<file path="config.mk">
export PLATFORM = asap7
export DESIGN_NAME = uart_buf_arbiter_flat
export DESIGN_NICKNAME = d
export VERILOG_FILES = /design/src/rtl/uart_buf_arbiter_if.sv /design/src/rtl/uart_buf_arbiter.sv /design/src/flat_wrapper.sv
export SDC_FILE = /design/constraint.sdc
export NUM_CORES = 1
export LEC_CHECK = 0
export ABC_AREA = 1
export ABC_CLOCK_PERIOD_IN_PS = 430
export BUFFER_PORTS_ARGS = -buffer_cell BUFx3_ASAP7_75t_R
export CORE_ASPECT_RATIO = 1.1
export CORE_MARGIN = 1
export CORE_UTILIZATION = 30
export CORNER = BC
export CTS_BUF_LIST = BUFx4_ASAP7_75t_R BUFx8_ASAP7_75t_R
export DETAILED_ROUTE_END_ITERATION = 10
export PLACE_DENSITY = 0.56
export SYNTH_ARGS = -nofsm -noshare
export SYNTH_HDL_FRONTEND = slang
export SYNTH_SLANG_ARGS = --single-unit
</file>
<file path="constraint.sdc">
# times in ps, capacitances in fF
create_clock -name i_clk -period 430 [get_ports i_clk]
set_clock_uncertainty 15 [all_clocks]
set_input_delay 64.5 -clock i_clk [delete_from_list [all_inputs] [get_ports i_clk]]
set_output_delay 64.5 -clock i_clk [all_outputs]
set_load 5 [all_outputs]
</file>
<file path="src/rtl/uart_buf_arbiter_if.sv">
// Handshake and RAM bus bundle between uart_buf_arbiter (slave) and its
// user/uart requesters plus the shared ring RAM (master side).
interface uart_buf_arbiter_if #(
  parameter int DEPTH_LOG2 = 8
);
  logic                  i_user_push;
  logic [7:0]            i_user_wdata;
  logic                  o_user_push_ack;
  logic                  i_user_pop;
  logic                  o_user_pop_ack;
  logic [7:0]            o_user_rdata;
  logic                  o_user_rvalid;
  logic                  i_uart_push;
  logic [7:0]            i_uart_wdata;
  logic                  o_uart_push_ack;
  logic                  i_uart_pop;
  logic                  o_uart_pop_ack;
  logic [7:0]            o_uart_rdata;
  logic                  o_uart_rvalid;
  logic [DEPTH_LOG2:0]   o_ram_r_addr;
  logic [7:0]            i_ram_r_data;
  logic [DEPTH_LOG2:0]   o_ram_w_addr;
  logic [7:0]            o_ram_w_data;
  logic                  o_ram_we;

  modport slave (
    input  i_user_push, i_user_wdata, i_user_pop,
    input  i_uart_push, i_uart_wdata, i_uart_pop, i_ram_r_data,
    output o_user_push_ack, o_user_pop_ack, o_user_rdata, o_user_rvalid,
    output o_uart_push_ack, o_uart_pop_ack, o_uart_rdata, o_uart_rvalid,
    output o_ram_r_addr, o_ram_w_addr, o_ram_w_data, o_ram_we
  );

  modport master (
    output i_user_push, i_user_wdata, i_user_pop,
    output i_uart_push, i_uart_wdata, i_uart_pop, i_ram_r_data,
    input  o_user_push_ack, o_user_pop_ack, o_user_rdata, o_user_rvalid,
    input  o_uart_push_ack, o_uart_pop_ack, o_uart_rdata, o_uart_rvalid,
    input  o_ram_r_addr, o_ram_w_addr, o_ram_w_data, o_ram_we
  );
endinterface

</file>
<file path="src/rtl/uart_buf_arbiter.sv">
// Two ring buffers (RX at MSB=0, TX at MSB=1) sharing one RAM, with round-robin
// arbitration per RAM port. Optional drop counter: define UART_BUF_DROP_COUNT_EN.
module uart_buf_arbiter #(
  parameter int DEPTH_LOG2 = 8
) (
  input  logic                i_clk,
  input  logic                i_rst_n,
  uart_buf_arbiter_if.slave   bus,
  output logic [DEPTH_LOG2:0] o_rx_count,
  output logic [DEPTH_LOG2:0] o_tx_count,
  output logic                o_rx_overflow,
  input  logic                i_clr_overflow
`ifdef UART_BUF_DROP_COUNT_EN
  ,
  output logic [7:0]          o_drop_count
`endif
);

  localparam logic [DEPTH_LOG2:0]   FULL    = {1'b1, {DEPTH_LOG2{1'b0}}};
  localparam logic [DEPTH_LOG2:0]   CNT_ONE = {{DEPTH_LOG2{1'b0}}, 1'b1};
  localparam logic [DEPTH_LOG2-1:0] PTR_ONE = {{(DEPTH_LOG2-1){1'b0}}, 1'b1};

  logic [DEPTH_LOG2-1:0] rxHead_q, rxTail_q, txHead_q, txTail_q;
  logic [DEPTH_LOG2:0]   rxCount_q, rxCount_d, txCount_q, txCount_d;
  logic                  wrLastUser_q, rdLastUser_q;
  logic                  ramWe_q;
  logic [DEPTH_LOG2:0]   ramWAddr_q, ramRAddr_q;
  logic [7:0]            ramWData_q;
  logic                  userRdPend_q, uartRdPend_q;
  logic                  userRvalid_q, uartRvalid_q;
  logic [7:0]            userRdata_q, uartRdata_q;
  logic                  overflow_q;

  logic userPushElig, userPopElig, uartPopElig;
  logic userPushGnt, uartPushGnt, userPopGnt, uartPopGnt;
  logic rxFull, rxWrite, rxDrop;

  assign userPushElig = bus.i_user_push && (txCount_q != FULL);
  assign userPopElig  = bus.i_user_pop  && (rxCount_q != '0);
  assign uartPopElig  = bus.i_uart_pop  && (txCount_q != '0);

  // On contention the side not granted last wins; a lone eligible requester always wins.
  assign userPushGnt = i_rst_n && userPushElig && !(bus.i_uart_push && wrLastUser_q);
  assign uartPushGnt = i_rst_n && bus.i_uart_push && !(userPushElig && !wrLastUser_q);
  assign userPopGnt  = i_rst_n && userPopElig && !(uartPopElig && rdLastUser_q);
  assign uartPopGnt  = i_rst_n && uartPopElig && !(userPopElig && !rdLastUser_q);

  assign rxFull  = (rxCount_q == FULL);
  assign rxWrite = uartPushGnt && !rxFull;
  assign rxDrop  = uartPushGnt && rxFull;

  always_comb begin
    rxCount_d = rxCount_q;
    txCount_d = txCount_q;
    if (rxWrite && !userPopGnt)      rxCount_d = rxCount_q + CNT_ONE;
    else if (!rxWrite && userPopGnt) rxCount_d = rxCount_q - CNT_ONE;
    if (userPushGnt && !uartPopGnt)      txCount_d = txCount_q + CNT_ONE;
    else if (!userPushGnt && uartPopGnt) txCount_d = txCount_q - CNT_ONE;
  end

  always_ff @(posedge i_clk) begin
    if (!i_rst_n) begin
      rxHead_q     <= '0;
      rxTail_q     <= '0;
      txHead_q     <= '0;
      txTail_q     <= '0;
      rxCount_q    <= '0;
      txCount_q    <= '0;
      wrLastUser_q <= 1'b0;
      rdLastUser_q <= 1'b0;
      ramWe_q      <= 1'b0;
      ramWAddr_q   <= '0;
      ramWData_q   <= 8'h00;
      ramRAddr_q   <= '0;
      userRdPend_q <= 1'b0;
      uartRdPend_q <= 1'b0;
      userRvalid_q <= 1'b0;
      uartRvalid_q <= 1'b0;
      userRdata_q  <= 8'h00;
      uartRdata_q  <= 8'h00;
      overflow_q   <= 1'b0;
    end else begin
      rxCount_q <= rxCount_d;
      txCount_q <= txCount_d;
      if (rxWrite)     rxTail_q <= rxTail_q + PTR_ONE;
      if (userPopGnt)  rxHead_q <= rxHead_q + PTR_ONE;
      if (userPushGnt) txTail_q <= txTail_q + PTR_ONE;
      if (uartPopGnt)  txHead_q <= txHead_q + PTR_ONE;

      if (userPushGnt)      wrLastUser_q <= 1'b1;
      else if (uartPushGnt) wrLastUser_q <= 1'b0;
      if (userPopGnt)       rdLastUser_q <= 1'b1;
      else if (uartPopGnt)  rdLastUser_q <= 1'b0;

      ramWe_q <= userPushGnt || rxWrite;
      if (userPushGnt) begin
        ramWAddr_q <= {1'b1, txTail_q};
        ramWData_q <= bus.i_user_wdata;
      end else if (rxWrite) begin
        ramWAddr_q <= {1'b0, rxTail_q};
        ramWData_q <= bus.i_uart_wdata;
      end

      // Reads are two-stage: address out next cycle, RAM data back the cycle after.
      if (userPopGnt)      ramRAddr_q <= {1'b0, rxHead_q};
      else if (uartPopGnt) ramRAddr_q <= {1'b1, txHead_q};
      userRdPend_q <= userPopGnt;
      uartRdPend_q <= uartPopGnt;
      userRvalid_q <= userRdPend_q;
      uartRvalid_q <= uartRdPend_q;
      if (userRvalid_q) userRdata_q <= bus.i_ram_r_data;
      if (uartRvalid_q) uartRdata_q <= bus.i_ram_r_data;

      if (rxDrop)              overflow_q <= 1'b1;
      else if (i_clr_overflow) overflow_q <= 1'b0;
    end
  end

`ifdef UART_BUF_DROP_COUNT_EN
  logic [7:0] dropCount_q;

  // A drop in the same cycle as a clear restarts the count at one.
  always_ff @(posedge i_clk) begin
    if (!i_rst_n) begin
      dropCount_q <= 8'h00;
    end else if (rxDrop) begin
      if (i_clr_overflow)            dropCount_q <= 8'h01;
      else if (dropCount_q != 8'hFF) dropCount_q <= dropCount_q + 8'h01;
    end else if (i_clr_overflow) begin
      dropCount_q <= 8'h00;
    end
  end

  assign o_drop_count = dropCount_q;
`endif

  assign bus.o_user_push_ack = userPushGnt;
  assign bus.o_uart_push_ack = uartPushGnt;
  assign bus.o_user_pop_ack  = userPopGnt;
  assign bus.o_uart_pop_ack  = uartPopGnt;
  assign bus.o_ram_we        = ramWe_q;
  assign bus.o_ram_w_addr    = ramWAddr_q;
  assign bus.o_ram_w_data    = ramWData_q;
  assign bus.o_ram_r_addr    = ramRAddr_q;
  assign bus.o_user_rvalid   = userRvalid_q;
  assign bus.o_uart_rvalid   = uartRvalid_q;
  assign bus.o_user_rdata    = userRvalid_q ? bus.i_ram_r_data : userRdata_q;
  assign bus.o_uart_rdata    = uartRvalid_q ? bus.i_ram_r_data : uartRdata_q;
  assign o_rx_count          = rxCount_q;
  assign o_tx_count          = txCount_q;
  assign o_rx_overflow       = overflow_q;

endmodule

</file>
<file path="src/flat_wrapper.sv">
// flat-port wrapper written by rule: the top's interface ports become plain ports
module uart_buf_arbiter_flat 
#(
  parameter int DEPTH_LOG2 = 8
)
  (i_clk, i_rst_n, o_rx_count, o_tx_count, o_rx_overflow, i_clr_overflow, bus_i_user_push, bus_i_user_wdata, bus_i_user_pop, bus_i_uart_push, bus_i_uart_wdata, bus_i_uart_pop, bus_i_ram_r_data, bus_o_user_push_ack, bus_o_user_pop_ack, bus_o_user_rdata, bus_o_user_rvalid, bus_o_uart_push_ack, bus_o_uart_pop_ack, bus_o_uart_rdata, bus_o_uart_rvalid, bus_o_ram_r_addr, bus_o_ram_w_addr, bus_o_ram_w_data, bus_o_ram_we);
  uart_buf_arbiter_if #(.DEPTH_LOG2(DEPTH_LOG2)) bus_i ();
  input  logic i_clk;
  input  logic i_rst_n;
  output logic [DEPTH_LOG2:0] o_rx_count;
  output logic [DEPTH_LOG2:0] o_tx_count;
  output logic o_rx_overflow;
  input  logic i_clr_overflow;
  input wire logic [$bits(bus_i.i_user_push)-1:0] bus_i_user_push;
  input wire logic [$bits(bus_i.i_user_wdata)-1:0] bus_i_user_wdata;
  input wire logic [$bits(bus_i.i_user_pop)-1:0] bus_i_user_pop;
  input wire logic [$bits(bus_i.i_uart_push)-1:0] bus_i_uart_push;
  input wire logic [$bits(bus_i.i_uart_wdata)-1:0] bus_i_uart_wdata;
  input wire logic [$bits(bus_i.i_uart_pop)-1:0] bus_i_uart_pop;
  input wire logic [$bits(bus_i.i_ram_r_data)-1:0] bus_i_ram_r_data;
  output wire logic [$bits(bus_i.o_user_push_ack)-1:0] bus_o_user_push_ack;
  output wire logic [$bits(bus_i.o_user_pop_ack)-1:0] bus_o_user_pop_ack;
  output wire logic [$bits(bus_i.o_user_rdata)-1:0] bus_o_user_rdata;
  output wire logic [$bits(bus_i.o_user_rvalid)-1:0] bus_o_user_rvalid;
  output wire logic [$bits(bus_i.o_uart_push_ack)-1:0] bus_o_uart_push_ack;
  output wire logic [$bits(bus_i.o_uart_pop_ack)-1:0] bus_o_uart_pop_ack;
  output wire logic [$bits(bus_i.o_uart_rdata)-1:0] bus_o_uart_rdata;
  output wire logic [$bits(bus_i.o_uart_rvalid)-1:0] bus_o_uart_rvalid;
  output wire logic [$bits(bus_i.o_ram_r_addr)-1:0] bus_o_ram_r_addr;
  output wire logic [$bits(bus_i.o_ram_w_addr)-1:0] bus_o_ram_w_addr;
  output wire logic [$bits(bus_i.o_ram_w_data)-1:0] bus_o_ram_w_data;
  output wire logic [$bits(bus_i.o_ram_we)-1:0] bus_o_ram_we;
  assign bus_i.i_user_push = bus_i_user_push;
  assign bus_i.i_user_wdata = bus_i_user_wdata;
  assign bus_i.i_user_pop = bus_i_user_pop;
  assign bus_i.i_uart_push = bus_i_uart_push;
  assign bus_i.i_uart_wdata = bus_i_uart_wdata;
  assign bus_i.i_uart_pop = bus_i_uart_pop;
  assign bus_i.i_ram_r_data = bus_i_ram_r_data;
  assign bus_o_user_push_ack = bus_i.o_user_push_ack;
  assign bus_o_user_pop_ack = bus_i.o_user_pop_ack;
  assign bus_o_user_rdata = bus_i.o_user_rdata;
  assign bus_o_user_rvalid = bus_i.o_user_rvalid;
  assign bus_o_uart_push_ack = bus_i.o_uart_push_ack;
  assign bus_o_uart_pop_ack = bus_i.o_uart_pop_ack;
  assign bus_o_uart_rdata = bus_i.o_uart_rdata;
  assign bus_o_uart_rvalid = bus_i.o_uart_rvalid;
  assign bus_o_ram_r_addr = bus_i.o_ram_r_addr;
  assign bus_o_ram_w_addr = bus_i.o_ram_w_addr;
  assign bus_o_ram_w_data = bus_i.o_ram_w_data;
  assign bus_o_ram_we = bus_i.o_ram_we;
  uart_buf_arbiter #(.DEPTH_LOG2(DEPTH_LOG2)) u_core (.i_clk(i_clk), .i_rst_n(i_rst_n), .bus(bus_i), .o_rx_count(o_rx_count), .o_tx_count(o_tx_count), .o_rx_overflow(o_rx_overflow), .i_clr_overflow(i_clr_overflow));
endmodule
</file>
After elaboration in Yosys (flattened, before gate mapping)
Index checks and enable logic that the tools add are counted.
{"block": "totals", "ff_bits": 100, "latch_bits": 0, "ram_bits": 0, "mem_bits_ro": 0, "inputBits": 31, "out_inout_bits": 68, "mem_count": 0}
{"block": "classes", "addsub": 8, "multipliers": 0, "div_mod_pow": 0, "magnitude_cmp": 0, "n_eq_ne": 2, "shifts": 0, "mux": 18, "bitwise": 1, "n_reduce_logical": 42}
{"cell": "$mux W9", "n": 6}
{"cell": "$mux W8", "n": 6}
{"cell": "$add A8 B1 Y8 const B", "n": 4}
{"cell": "$logic_and A1 B1 Y1", "n": 21}
{"cell": "$add A9 B1 Y9 const B", "n": 2}
{"cell": "$reduce_bool A9 Y1", "n": 2}
{"cell": "$sub A9 B1 Y9 const B", "n": 2}
{"cell": "$reduce_bool A2 Y1", "n": 6}
{"cell": "$logic_not A1 Y1", "n": 11}
{"cell": "$eq A9 B9 Y1 const B", "n": 1}
{"cell": "$ne A9 B9 Y1 const B", "n": 1}
{"cell": "$mux W1", "n": 6}
{"cell": "$reduce_or A2 Y1", "n": 1}
{"cell": "$logic_or A1 B1 Y1", "n": 1}
{"cell": "$not A1 Y1", "n": 1}

Longest topological paths before layout
Gate-level depths: netlist of the first run.
{"block": "depth", "ltp_word": 10, "ltp_mapped": 16, "mapped_depth_nobuf": 15}

Worst setup path before layout of the first run
Ideal clock, no wire load.
{"block": "synth_path", "path_type": "reg2reg", "start": "reg u_core.txCount_q[7] (netlist: u_core.o_tx_count[7])", "end": "reg u_core.txCount_q[6] (netlist: u_core.o_tx_count[6])", "setup_time_ps": 15.1, "arrival_time_ps": 298.2, "required_ps": 399.9, "slack_ps": 101.7, "path_stages_with_launch": 16, "n_path_buf": 1, "period_less_slack_ps": 328.3, "cell_sequence": "DFFHQNx1 NAND2x2 NOR2x2 NAND2x2 OAI21x1 NOR2x2 OAI21x1 BUFx6f FAx1 INVx1 OR2x2 AO21x1 NAND2x1 OA21x2 XNOR2x2 OA21x2"}
{"block": "synth_between", "elab_chain_len": 7}
{"item": "start, declared", "line": "uart_buf_arbiter.sv:24", "text": "logic [DEPTH_LOG2:0] rxCount_q, rxCount_d, txCount_q, txCount_d;"}
{"item": "start signal, assigned", "line": "uart_buf_arbiter.sv:84", "text": "txCount_q <= txCount_d;"}
{"item": "$ne A9 B9 Y1 / $reduce_bool A9 Y1 (equally long branches)", "line": "uart_buf_arbiter.sv:38, uart_buf_arbiter.sv:40"}
{"item": "$logic_and A1 B1 Y1 (on tied branches)", "line": "uart_buf_arbiter.sv:38, uart_buf_arbiter.sv:40"}
{"item": "$logic_and A1 B1 Y1 (on tied branches) (2 in a row)", "line": "uart_buf_arbiter.sv:43, uart_buf_arbiter.sv:46"}
{"item": "$logic_not A1 Y1 (on tied branches)", "line": "uart_buf_arbiter.sv:58, uart_buf_arbiter.sv:57"}
{"item": "$logic_and A1 B1 Y1 (on tied branches)", "line": "uart_buf_arbiter.sv:58, uart_buf_arbiter.sv:57"}
{"item": "$reduce_bool A2 Y1 (no source line) / $mux W9 (equally long branches)"}
Parallel ways exist; a longest one is shown, timed or not.
A chain may end at the register's enable or synchronous reset.

Worst setup path in the final report of the first run
{"block": "layout_path", "start": "reg u_core.rxCount_q[5] (netlist: u_core.o_rx_count[5])", "end": "out bus_o_user_pop_ack"}
{"block": "layout_between", "elab_chain_len": 4}
{"item": "start, declared", "line": "uart_buf_arbiter.sv:24"}
{"item": "start signal, assigned", "line": "uart_buf_arbiter.sv:83", "text": "rxCount_q <= rxCount_d;"}
{"item": "$reduce_bool A9 Y1", "line": "uart_buf_arbiter.sv:39", "text": "assign userPopElig = bus.i_user_pop && (rxCount_q != '0);"}
{"item": "$logic_and A1 B1 Y1", "line": "uart_buf_arbiter.sv:39"}
{"item": "$logic_and A1 B1 Y1 (2 in a row)", "line": "uart_buf_arbiter.sv:45", "text": "assign userPopGnt = i_rst_n && userPopElig && !(uartPopElig && rdLastUser_q);"}
{"item": "end, declared", "line": "flat_wrapper.sv:22", "text": "output wire logic [$bits(bus_i.o_user_pop_ack)-1:0] bus_o_user_pop_ack;"}
Every way passes these cells.

==> flow_summary.toml, run 1 <==
[status]
outcome = "finished, final reports clean"

[worst_setup_path]
critical-path-slowest-cell = "DFFHQNx1_ASAP7_75t_R"
crit_path_start_kind = "register"
crit_cells = 8
critical-path-max-stage-delay_ps = 54
worst-endpoint-arrival_ps = 268
regToRegSetupSlack_ps = 99
critPathBufInv = 2
worst_setup_path_startpoint = "u_core.o_rx_count[5]"
critical_path.reg2reg.startpoint = "u_core.o_tx_count[7]"
critPathCaptureType = "output port"
timing.critical_path.max_delay_family = "simple AND/OR/NAND/NOR gates"
rr_worst_depth = 12
critical_path.cell_chain = "NAND2x1 -> NOR2x1 -> NAND2x1 -> OAI21x1 -> NOR2x1 -> NAND2x2 -> INVx2 -> BUFx3"
critPathKind = "reg -> out"
worst_path_required_ps = 351
timing.critical_path.fanout_max = 9
regToRegEndpoint = "u_core.o_rx_count[4]"
critPathCapture = "bus_o_user_pop_ack"

[clocking]
cts_hold_buffers = 0
cell_at_the_root_of_the_clock_tree = "BUFx4_ASAP7_75t_R"
tritoncts = "done"
max-clock-path-buffers = 2
number_of_sinks_handled_by_clock_tree_synthesis = 100
cts_resized = 0
cts_buffers = 9
htree_levels = 3
clk_latency_worst_skew_pair_ps = 51
clk_pin_slew_ps = 23
post-cts-setup-buffer-count = 0

[route]
routed_via_density = 6.11
post-route-drc-count = 0
avgRoutedWirePerCell_um = 1.76
wirelength_mm = 1.49
final_antenna_net_count = 0
drtPass1Iterations = 2
drt_iter0_markers = 92
vias = 5187

[power_and_ir_drop]
power.density_nw_per_um2 = 12300
share_clk_of_total_power_pct = 19.3
ir_worst_vdd_uv = 2480
intPower_uw = 673
switching_power_uw = 428
total_power_mw = 1.10
p_leak_nw = 58.1
combinationalPowerShare_pct = 41.8
switching_share_pct = 38.9
register_share_of_total_power_pct = 38.9

[logic_synthesis]
synth_commonest_cells = "INVx1_ASAP7_75t_R, DFFHQNx1_ASAP7_75t_R, OA21x2_ASAP7_75t_R, AO21x1_ASAP7_75t_R, NOR2x1_ASAP7_75t_R"
yosys.cell_count.top_type = "INVx1_ASAP7_75t_R"
netlist-cell-type-count = 29
syn_area_um2 = 76.6
synth_largest_type_area_fraction_pct = 38.1
synth.largest_area_cell = "DFFHQNx1_ASAP7_75t_R"
post_synth.cell_area_avg_um2 = 0.122
yosys_register_bits = 100
post_synth_main_area_contributors = "DFFHQNx1_ASAP7_75t_R, OA21x2_ASAP7_75t_R, AO21x1_ASAP7_75t_R, NOR2x1_ASAP7_75t_R, INVx1_ASAP7_75t_R"
ys.warnings.count = 1
yosysSeqAreaShare_pct = 38.1
yosys_most_used_dff = "DFFHQNx1_ASAP7_75t_R"
syn_inst = 628
synthesis.nets = 662
async_s_r_ff_share_synth_pct = 0

[floorplan]
start_util_pct = 30.6
die_area_um2 = 323
core.rowCount = 61
die_height_um = 18.8
core_footprint_um2 = 250
top_level_ports = 99
die_w_um = 17.2

[placement]
hpwlAfterDp_mm = 1.12
number_of_port_buffers = 98
gp_congestion = 0.508

[layout]
diodes = 0
drive_gt1_share_pct = 37.4
final_nets = 756
area_delta_synth_final_pct = 16.9
final.fill_count = 1270

[global_routing]
grt.total_usage_pct = 5.64
grt_pass1_wl_mm = 2.34
first_global_vias = 4628
grt_overflow = 0
grt_max_degree = 37

[flow_run]
max_cap_violations = 0

[timing]
post_route_minimum_period_ps = 347
clock.fmax_mhz = 2880
worst-slew-pin-transition_ps = 105
final_min_period_over_clock_period_pct = 80.8
slew_headroom_pct = 67.1
final_max_slew_viol_count = 0
setup-violations-final = 0
fin_tns_setup_ps = 0
rsz0062_at_grt = "false"
finalHoldViolCount = 0

[hold_path]
worstHoldPathType = "in -> reg"
## cell usage in the layout, fill, tap and decap left out, drive strengths merged, types with 3 or more instances in the layout
cell type / n
BUF: 114
INV: 110
DFFHQN: 100
OA21: 72
NOR2: 71
AO21: 65
AND2: 41
NAND2: 38
AND3: 31
AOI21: 21
OAI21: 19
XOR2: 18
NAND3: 11
OA211: 3
OR2: 3
FA: 3
## tightest hold or removal path: stages
cell	delay, ps
BUFx3_ASAP7_75t_R	12
OAI21x1_ASAP7_75t_R	9
AOI21x1_ASAP7_75t_R	7
## cell families after synthesis
| family | after synthesis | synth area share, % |
|---|---|---|
| simple gates | 197 | 24.7 |
| compound gates | 183 | 24.1 |
| buf+inv | 126 | 8.26 |
| flops | 100 | 38.1 |
| xor+xnor | 19 | 4.04 |
| fa+ha+maj | 3 | 0.800 |
## cell type report
type	count	area [µm²]	area share, %
Multi-Input combinational cell	402	41.1	45.9
Sequential cell	100	29.2	32.6
Timing Repair Buffer	104	9.10	10.2
Inverter	105	4.64	5.18
Tap cell	122	3.56	3.97
Clock buffer	10	1.09	1.22
Clock inverter	6	0.875	0.977
## sequential cells by signal, indices dropped and copies added, names as in the netlist
| signal | flops |
|---|---|
| u_core.bus.o_ram_w_addr | 9 |
| u_core.userRdata_q | 8 |
| u_core.bus.o_ram_r_addr | 9 |
| u_core.txHead_q | 8 |
| u_core.wrLastUser_q | 1 |
| u_core.o_tx_count | 9 |
| u_core.rdLastUser_q | 1 |
| u_core.rxTail_q | 8 |
| u_core.bus.o_user_rvalid | 1 |
| u_core.bus.o_ram_we | 1 |
| u_core.txTail_q | 8 |
| u_core.uartRdata_q | 8 |
| u_core.o_rx_count | 9 |
| u_core.bus.o_ram_w_data | 8 |
| u_core.bus.o_uart_rvalid | 1 |
| u_core.rxHead_q | 8 |
| u_core.userRdPend_q | 1 |
| u_core.uartRdPend_q | 1 |
| u_core.o_rx_overflow | 1 |
## power groups by stage
stage          registers (mW)  logic [mW]  clock network (mW)
5_1_grt                 0.430       0.481               0.227
2_1_floorplan           0.440       0.382                   0
3_3_place_gp            0.443       0.463                   0
6_report                0.428       0.460               0.212
4_1_cts                 0.428       0.465               0.216
3_5_place_dp            0.443       0.463                   0
## per-layer routing
layer | wire length (µm) | GRT usage [%] | share of wire [%]
M2 | 738 | 14.8 | 50
M5 | 33 | 1.48 | 2.2
M6 | 0 | 0 | 0
M3 | 609 | 9.46 | 41
M7 | 0 | 0 | 0
M4 | 108 | 1.99 | 7.2
## worst min-delay path by stage
stage | start | endpoint | slack, ps | depth (start not counted)
detailed placement | u_core.userRdPend_q | u_core.bus.o_user_rvalid | 18 | 1
finish | bus_i_user_push | u_core.wrLastUser_q | 15 | 3
floorplan | u_core.uartRdPend_q | u_core.bus.o_uart_rvalid | 18 | 1
CTS | bus_i_user_push | u_core.wrLastUser_q | 13 | 3
global route | bus_i_user_push | u_core.wrLastUser_q | 13 | 3
global placement | u_core.userRdPend_q | u_core.bus.o_user_rvalid | 18 | 1
## stage by stage
stage | instance area [µm²] | hold WS (ps) | std cells | worst slack (ps) | utilization (%)
floorplan | 76.6 | 17.8 | 628 | 102 | -
CTS | 89.5 | 13.1 | 849 | 80.7 | 35.8
global route | 89.5 | 12.8 | 849 | 70.6 | 35.8
global placement | 87.6 | 18.1 | 833 | 68.3 | 35.0
detailed placement | 87.6 | 18.3 | 833 | 62.5 | 35.0
finish | 89.5 | 14.7 | 849 | 82.6 | 35.8
No activity file was read; power rests on OpenSTA's default activity.
==> inputs of run 2 (changes only) <==
- ABC_CLOCK_PERIOD_IN_PS: 430 -> 301
- PLACE_DENSITY: 0.56 -> 0.57
- clock period: 430 -> 301 ps (I/O delays scaled with it)
==> flow_summary.toml, run 2 (synthesis gave the netlist of run 1 again) <==
[timing]
timing.final.ws_setup_ps = 5.64
clock.fmax_mhz = 3390
finalHoldViolCount = 0
final_min_period_over_clock_period_pct = 98.1
post_route_minimum_period_ps = 295
hold_slack_ps = 3.74
rsz0062_at_grt = "true"
setup-violations-final = 0
fin_tns_setup_ps = 0
final_max_slew_viol_count = 0
worst-slew-pin-transition_ps = 135
slew_headroom_pct = 57.9

[worst_setup_path]
regToRegEndpoint = "u_core.o_tx_count[6]"
crit_path_start_kind = "register"
worst_path_required_ps = 329
critical_path.cell_chain = "NAND2x1 -> NOR2x1 -> NAND2x1 -> OAI21x1 -> NOR2x2 -> OAI21x1 -> FAx1 -> INVx1 -> OR2x2 -> AO21x1 -> NAND2x1 -> OA21x2 -> XNOR2x2 -> OA21x2"
critical_path.reg2reg.startpoint = "u_core.o_rx_count[0]"
timing.critical_path.fanout_max = 3
critical-path-max-stage-delay_ps = 46
critPathKind = "reg -> reg"
critical-path-slowest-cell = "DFFHQNx1_ASAP7_75t_R"
critPathCaptureType = "register"
worst-endpoint-arrival_ps = 324
regToRegSetupSlack_ps = 6
most_common_cell_on_crit_path = "NAND2x1_ASAP7_75t_R"
rr_worst_depth = 14

[hold_path]
hold_depth = 3
worstHoldPathType = "in -> reg"
holdPathEnd = "u_core.bus.o_ram_w_data[4]"
hold_start = "bus_i_uart_wdata[4]"

[layout]
area_delta_synth_final_pct = 23.2
final_nets = 799
most-common-layout-cells = "BUFx3_ASAP7_75t_R, INVx1_ASAP7_75t_R, DFFHQNx1_ASAP7_75t_R, OA21x2_ASAP7_75t_R, AO21x1_ASAP7_75t_R"
drive_gt1_share_pct = 41.2
postLayoutCoreUtil_pct = 37.8
layout_commonest_cell = "BUFx3_ASAP7_75t_R"
layoutNonFillerInstCount = 892
post-route-cell-area_um2 = 94.4
diodes = 0

[power_and_ir_drop]
power.density_nw_per_um2 = 17300
ir_worst_vdd_uv = 3760
total_power_mw = 1.64
p_leak_nw = 62.5

[route]
avgRoutedWirePerCell_um = 1.68
m4_length_um = 119
wirelength_mm = 1.50
routed_via_density = 6.06
drt_iter0_markers = 96
detailroute.wirelength.m3_um = 622
post-route-drc-count = 0
vias = 5403
final_antenna_net_count = 0
drtPass1Iterations = 3
route.layer.m2.wl_um = 732

[floorplan]
die_height_um = 18.8
die_area_um2 = 323
die_w_um = 17.2
start_util_pct = 30.6
core_footprint_um2 = 250
top_level_ports = 99
core.rowCount = 61

[placement]
place.detailed.instances = 857
placement.cell_area_um2 = 89.9
hpwlAfterDp_mm = 1.12
gp_congestion = 0.511
preCtsSetupSlack_ps = 3.62
number_of_port_buffers = 98

[status]
outcome = "finished, final reports clean"

[global_routing]
first_global_vias = 4916
grt_overflow = 0
grt.total_usage_pct = 5.66
grt_pass1_wl_mm = 2.37
grt_max_degree = 61

[clocking]
htree_levels = 3
tritoncts = "done"
max-clock-path-buffers = 2
cts_buffers = 9
clk_latency_worst_skew_pair_ps = 52
clk_pin_slew_ps = 25
cell_at_the_root_of_the_clock_tree = "BUFx4_ASAP7_75t_R"
number_of_sinks_handled_by_clock_tree_synthesis = 100

[flow_run]
max_cap_violations = 0
## run 2: routing by layer
layer | global-route usage, % | share of wire [%]
M5 | 1.24 | 1.5
M2 | 14.7 | 49
M3 | 9.75 | 42
M7 | 0 | 0
M6 | 0 | 0
M4 | 2.20 | 7.9
## run 2: layout make-up
cell class,instances,area (µm²)
inverter,105,4.65
tap,122,3.56
clock buffer,9,0.919
multi-input combinational,402,41.1
timing repair buffer,147,13.1
clock inverter,7,1.88
sequential,100,29.2
fill,1254,156
## run 2: worst max path at each step
stage	startpoint	endpoint	slack (ps)	cells past startpoint
floorplan	u_core.o_tx_count[7]	u_core.o_tx_count[6]	-24	15
global placement	u_core.o_tx_count[2]	u_core.o_tx_count[6]	5	14
detailed placement	u_core.o_tx_count[2]	u_core.o_tx_count[6]	4	14
CTS	u_core.o_rx_count[3]	bus_o_user_pop_ack	0.4	8
global route	u_core.o_tx_count[7]	u_core.o_tx_count[6]	-7	14
finish	u_core.o_rx_count[0]	u_core.o_tx_count[6]	6	14
## run 2: repair_timing
item / 4_1_cts / 5_1_grt
endpoints found under the hold margin: 2 / 3
setup buffers: 0 / 12
hold buffers: 4 / 3
resized for setup: 0 / 6
endpoints found under the setup margin: 0 / 8
## run 2: worst max-delay path: cells and delay by family, from the launching register on
family / cells / cell delay (ps)
simple gates: 6 / 90
buf+inv: 1 / 16
flops: 1 / 46
compound gates: 5 / 80
xor+xnor: 1 / 20
fa+ha+maj: 1 / 18
## run 2: where the power goes
group | total [mW] | switching, mW | internal [mW]
Combinational | 0.723 | 0.396 | 0.327
Clock | 0.311 | 0.211 | 0.0998
Sequential | 0.603 | 0.0286 | 0.574
==> inputs of run 3 (changes only) <==
- ABC_AREA: 1 -> not set
- CORE_UTILIZATION: 30 -> 53
- PLACE_DENSITY: 0.57 -> 0.86
==> flow_summary.toml, run 3 <==
[route]
drt_iter0_markers = 129
final_antenna_net_count = 0
avgRoutedWirePerCell_um = 1.82
wirelength_mm = 1.44
post-route-drc-count = 0
vias = 5284
routed_via_density = 6.69
drtPass1Iterations = 3

[floorplan]
die_area_um2 = 188
core.rowCount = 45
start_util_pct = 53.8
core_footprint_um2 = 135
die_height_um = 14.3
die_w_um = 13.2
top_level_ports = 99

[layout]
layoutNonFillerInstCount = 790
final_nets = 730
drive_gt1_share_pct = 47.3
post-route-cell-area_um2 = 88.5
diodes = 0
area_delta_synth_final_pct = 21.8
layout_commonest_cell = "BUFx3_ASAP7_75t_R"
most-common-layout-cells = "BUFx3_ASAP7_75t_R, DFFHQNx1_ASAP7_75t_R, INVx1_ASAP7_75t_R, AND2x2_ASAP7_75t_R, NAND2x1_ASAP7_75t_R"

[logic_synthesis]
synthAdderAreaFrac_pct = 0.843
ys.warnings.count = 1
synth_simple_gate_area_share_pct = 28.4
async_s_r_ff_share_synth_pct = 0
synth_commonest_cells = "DFFHQNx1_ASAP7_75t_R, INVx1_ASAP7_75t_R, AND2x2_ASAP7_75t_R, NAND2x1_ASAP7_75t_R, AND3x1_ASAP7_75t_R"
post_synth_main_area_contributors = "DFFHQNx1_ASAP7_75t_R, AND2x2_ASAP7_75t_R, NAND2x1_ASAP7_75t_R, AND3x1_ASAP7_75t_R, OA211x2_ASAP7_75t_R"
yosys_most_used_dff = "DFFHQNx1_ASAP7_75t_R"
netlist-cell-type-count = 34
synthesis.nets = 595
post_synth.cell_area_avg_um2 = 0.130
synth.largest_area_cell = "DFFHQNx1_ASAP7_75t_R"
synth_largest_type_area_fraction_pct = 40.1
syn_area_um2 = 72.7
yosys_register_bits = 100
synth_xor_xnor_area_share_pct = 6.18
syn_inst = 561
area_fraction_in_compound_gates_after_synthesis_pct = 16.7
yosysSeqAreaShare_pct = 40.1
synth_comb_area_leader = "simple AND/OR/NAND/NOR gates"
yosys.cell_count.top_type = "DFFHQNx1_ASAP7_75t_R"

[power_and_ir_drop]
switching_share_pct = 37.3
intPower_mw = 1.32
register_share_of_total_power_pct = 32.5
ir_worst_vdd_uv = 8210
combinationalPowerShare_pct = 54.8
share_clk_of_total_power_pct = 12.7
switching_power_uw = 788
total_power_mw = 2.11
p_leak_nw = 62.0
power.density_nw_per_um2 = 23900

[clocking]
max-clock-path-buffers = 2
number_of_sinks_handled_by_clock_tree_synthesis = 100
cell_at_the_root_of_the_clock_tree = "BUFx4_ASAP7_75t_R"
clk_pin_slew_ps = 21
tritoncts = "done"
clk_latency_worst_skew_pair_ps = 49
htree_levels = 3
cts_buffers = 9

[timing]
finalHoldViolCount = 0
timing.final.ws_setup_ps = -9.15
rsz0062_at_grt = "true"
worst-slew-pin-transition_ps = 136
final_max_slew_viol_count = 0
setup-violations-final = 4
clock.fmax_mhz = 3220
final_min_period_over_clock_period_pct = 103
hold_slack_ps = 5.55
post_route_minimum_period_ps = 310
slew_headroom_pct = 57.6
fin_tns_setup_ps = -23.5

[global_routing]
grt_pass1_wl_mm = 2.35
grt_overflow = 0
gr-max-usage-layer = "M2"
grt_max_degree = 43
grt.m4_usage_pct = 2.94
groute.layer.m2.usage_pct = 21.4
grt.total_usage_pct = 9.37
global_route.usage.m3_pct = 18.5
first_global_vias = 5092

[status]
violations = "negative setup slack"
outcome = "complete, but fails checks"

[worst_setup_path]
critPathCaptureType = "register"
critical-path-slowest-cell = "DFFHQNx1_ASAP7_75t_R"
critPathKind = "reg -> reg"
worst_path_required_ps = 327
most_common_cell_on_crit_path = "FAx1_ASAP7_75t_R"
crit_path_start_kind = "register"
critical-path-max-stage-delay_ps = 43
timing.critical_path.fanout_max = 3
critical_path.cell_chain = "AND5x2 -> AOI211x1 -> OR2x2 -> AND2x4 -> INVx4 -> FAx1 -> INVx1 -> FAx1 -> BUFx3 -> INVx2 -> AND5x1 -> OA21x2 -> XNOR2x2 -> AND2x2"
worst-endpoint-arrival_ps = 336

[placement]
placement.cell_area_um2 = 86.1
place.detailed.instances = 768
hpwlAfterDp_mm = 1.08
number_of_port_buffers = 98
gp_congestion = 0.544

[flow_run]
max_cap_violations = 0

[hold_path]
worstHoldPathType = "in -> reg"
==> run 3: cell count changes after synthesis, moves of 20 or more <==
cell / before / now
NOR2x1_ASAP7_75t_R: 63 / 18
INVx1_ASAP7_75t_R: 103 / 68
OA21x2_ASAP7_75t_R: 72 / 19
OR3x1_ASAP7_75t_R: 0 / 20
AO21x1_ASAP7_75t_R: 65 / 14
OA211x2_ASAP7_75t_R: 3 / 26
==> run 3: what timing repair did <==
item,in CTS,in global routing
endpoints found under the hold margin,1,0
gates cloned,0,1
hold buffers,1,0
endpoints found under the setup margin,8,10
resized for setup,8,4
pin swaps,11,10
setup buffers,2,5
==> run 3: final timing paths <==
path                             start                  endpoint  slack (ps)  depth (start not counted)
setup / recovery  u_core.o_rx_count[3]      u_core.o_tx_count[7]          -9                         14
hold / removal     bus_i_ram_r_data[6]     u_core.uartRdata_q[6]           6                          4
setup reg to reg  u_core.o_rx_count[3]      u_core.o_tx_count[7]          -9                         14
hold reg to reg    u_core.userRdPend_q  u_core.bus.o_user_rvalid          17                          1
==> run 3: through the flow <==
stage	utilization (%)	setup WS (ps)
after global placement	63.7	-19.1
after global routing	65.5	-19.0
after CTS	65.1	-7.94
after detailed placement	63.7	-22.2
final	65.5	-9.15
after floorplan	-	-65.0
==> run 3: critical path, delay by kind of cell (launching register included) <==
kind | cells | cell delay (ps)
fa+ha+maj | 2 | 36
xor+xnor | 1 | 20
buf+inv | 4 | 46
flops | 1 | 43
compound gates | 2 | 32
simple gates | 5 | 108
==> run 3: cell type report <==
class / instances / area, µm²
clock buffer: 13 / 1.40
multi-input combinational: 360 / 38.2
fill: 640 / 46.7
sequential: 100 / 29.2
timing repair buffer: 155 / 13.7
tap: 90 / 2.62
clock inverter: 2 / 0.131
inverter: 70 / 3.24
==> run 3: cells by family (layout without fill, tap and decap cells) <==
family	Yosys count	in the layout
compound gates	105	105
xor+xnor	28	28
fa+ha+maj	3	3
buf+inv	101	240
flops	100	100
simple gates	224	224
==> run 3: layer usage <==
layer	up-vias	wire, µm
M6	0	0
M3	303	702
M1	2118	-
M5	0	47
M2	2805	557
M7	-	0
M4	58	130
==> run 3: power by group through the flow <==
stage / clock, mW / sequential, mW / combinational (mW)
5_1_grt: 0.287 / 0.690 / 1.20
4_1_cts: 0.272 / 0.687 / 1.14
2_1_floorplan: 0 / 0.716 / 0.824
3_5_place_dp: 0 / 0.709 / 1.12
3_3_place_gp: 0 / 0.707 / 1.11
6_report: 0.269 / 0.687 / 1.16
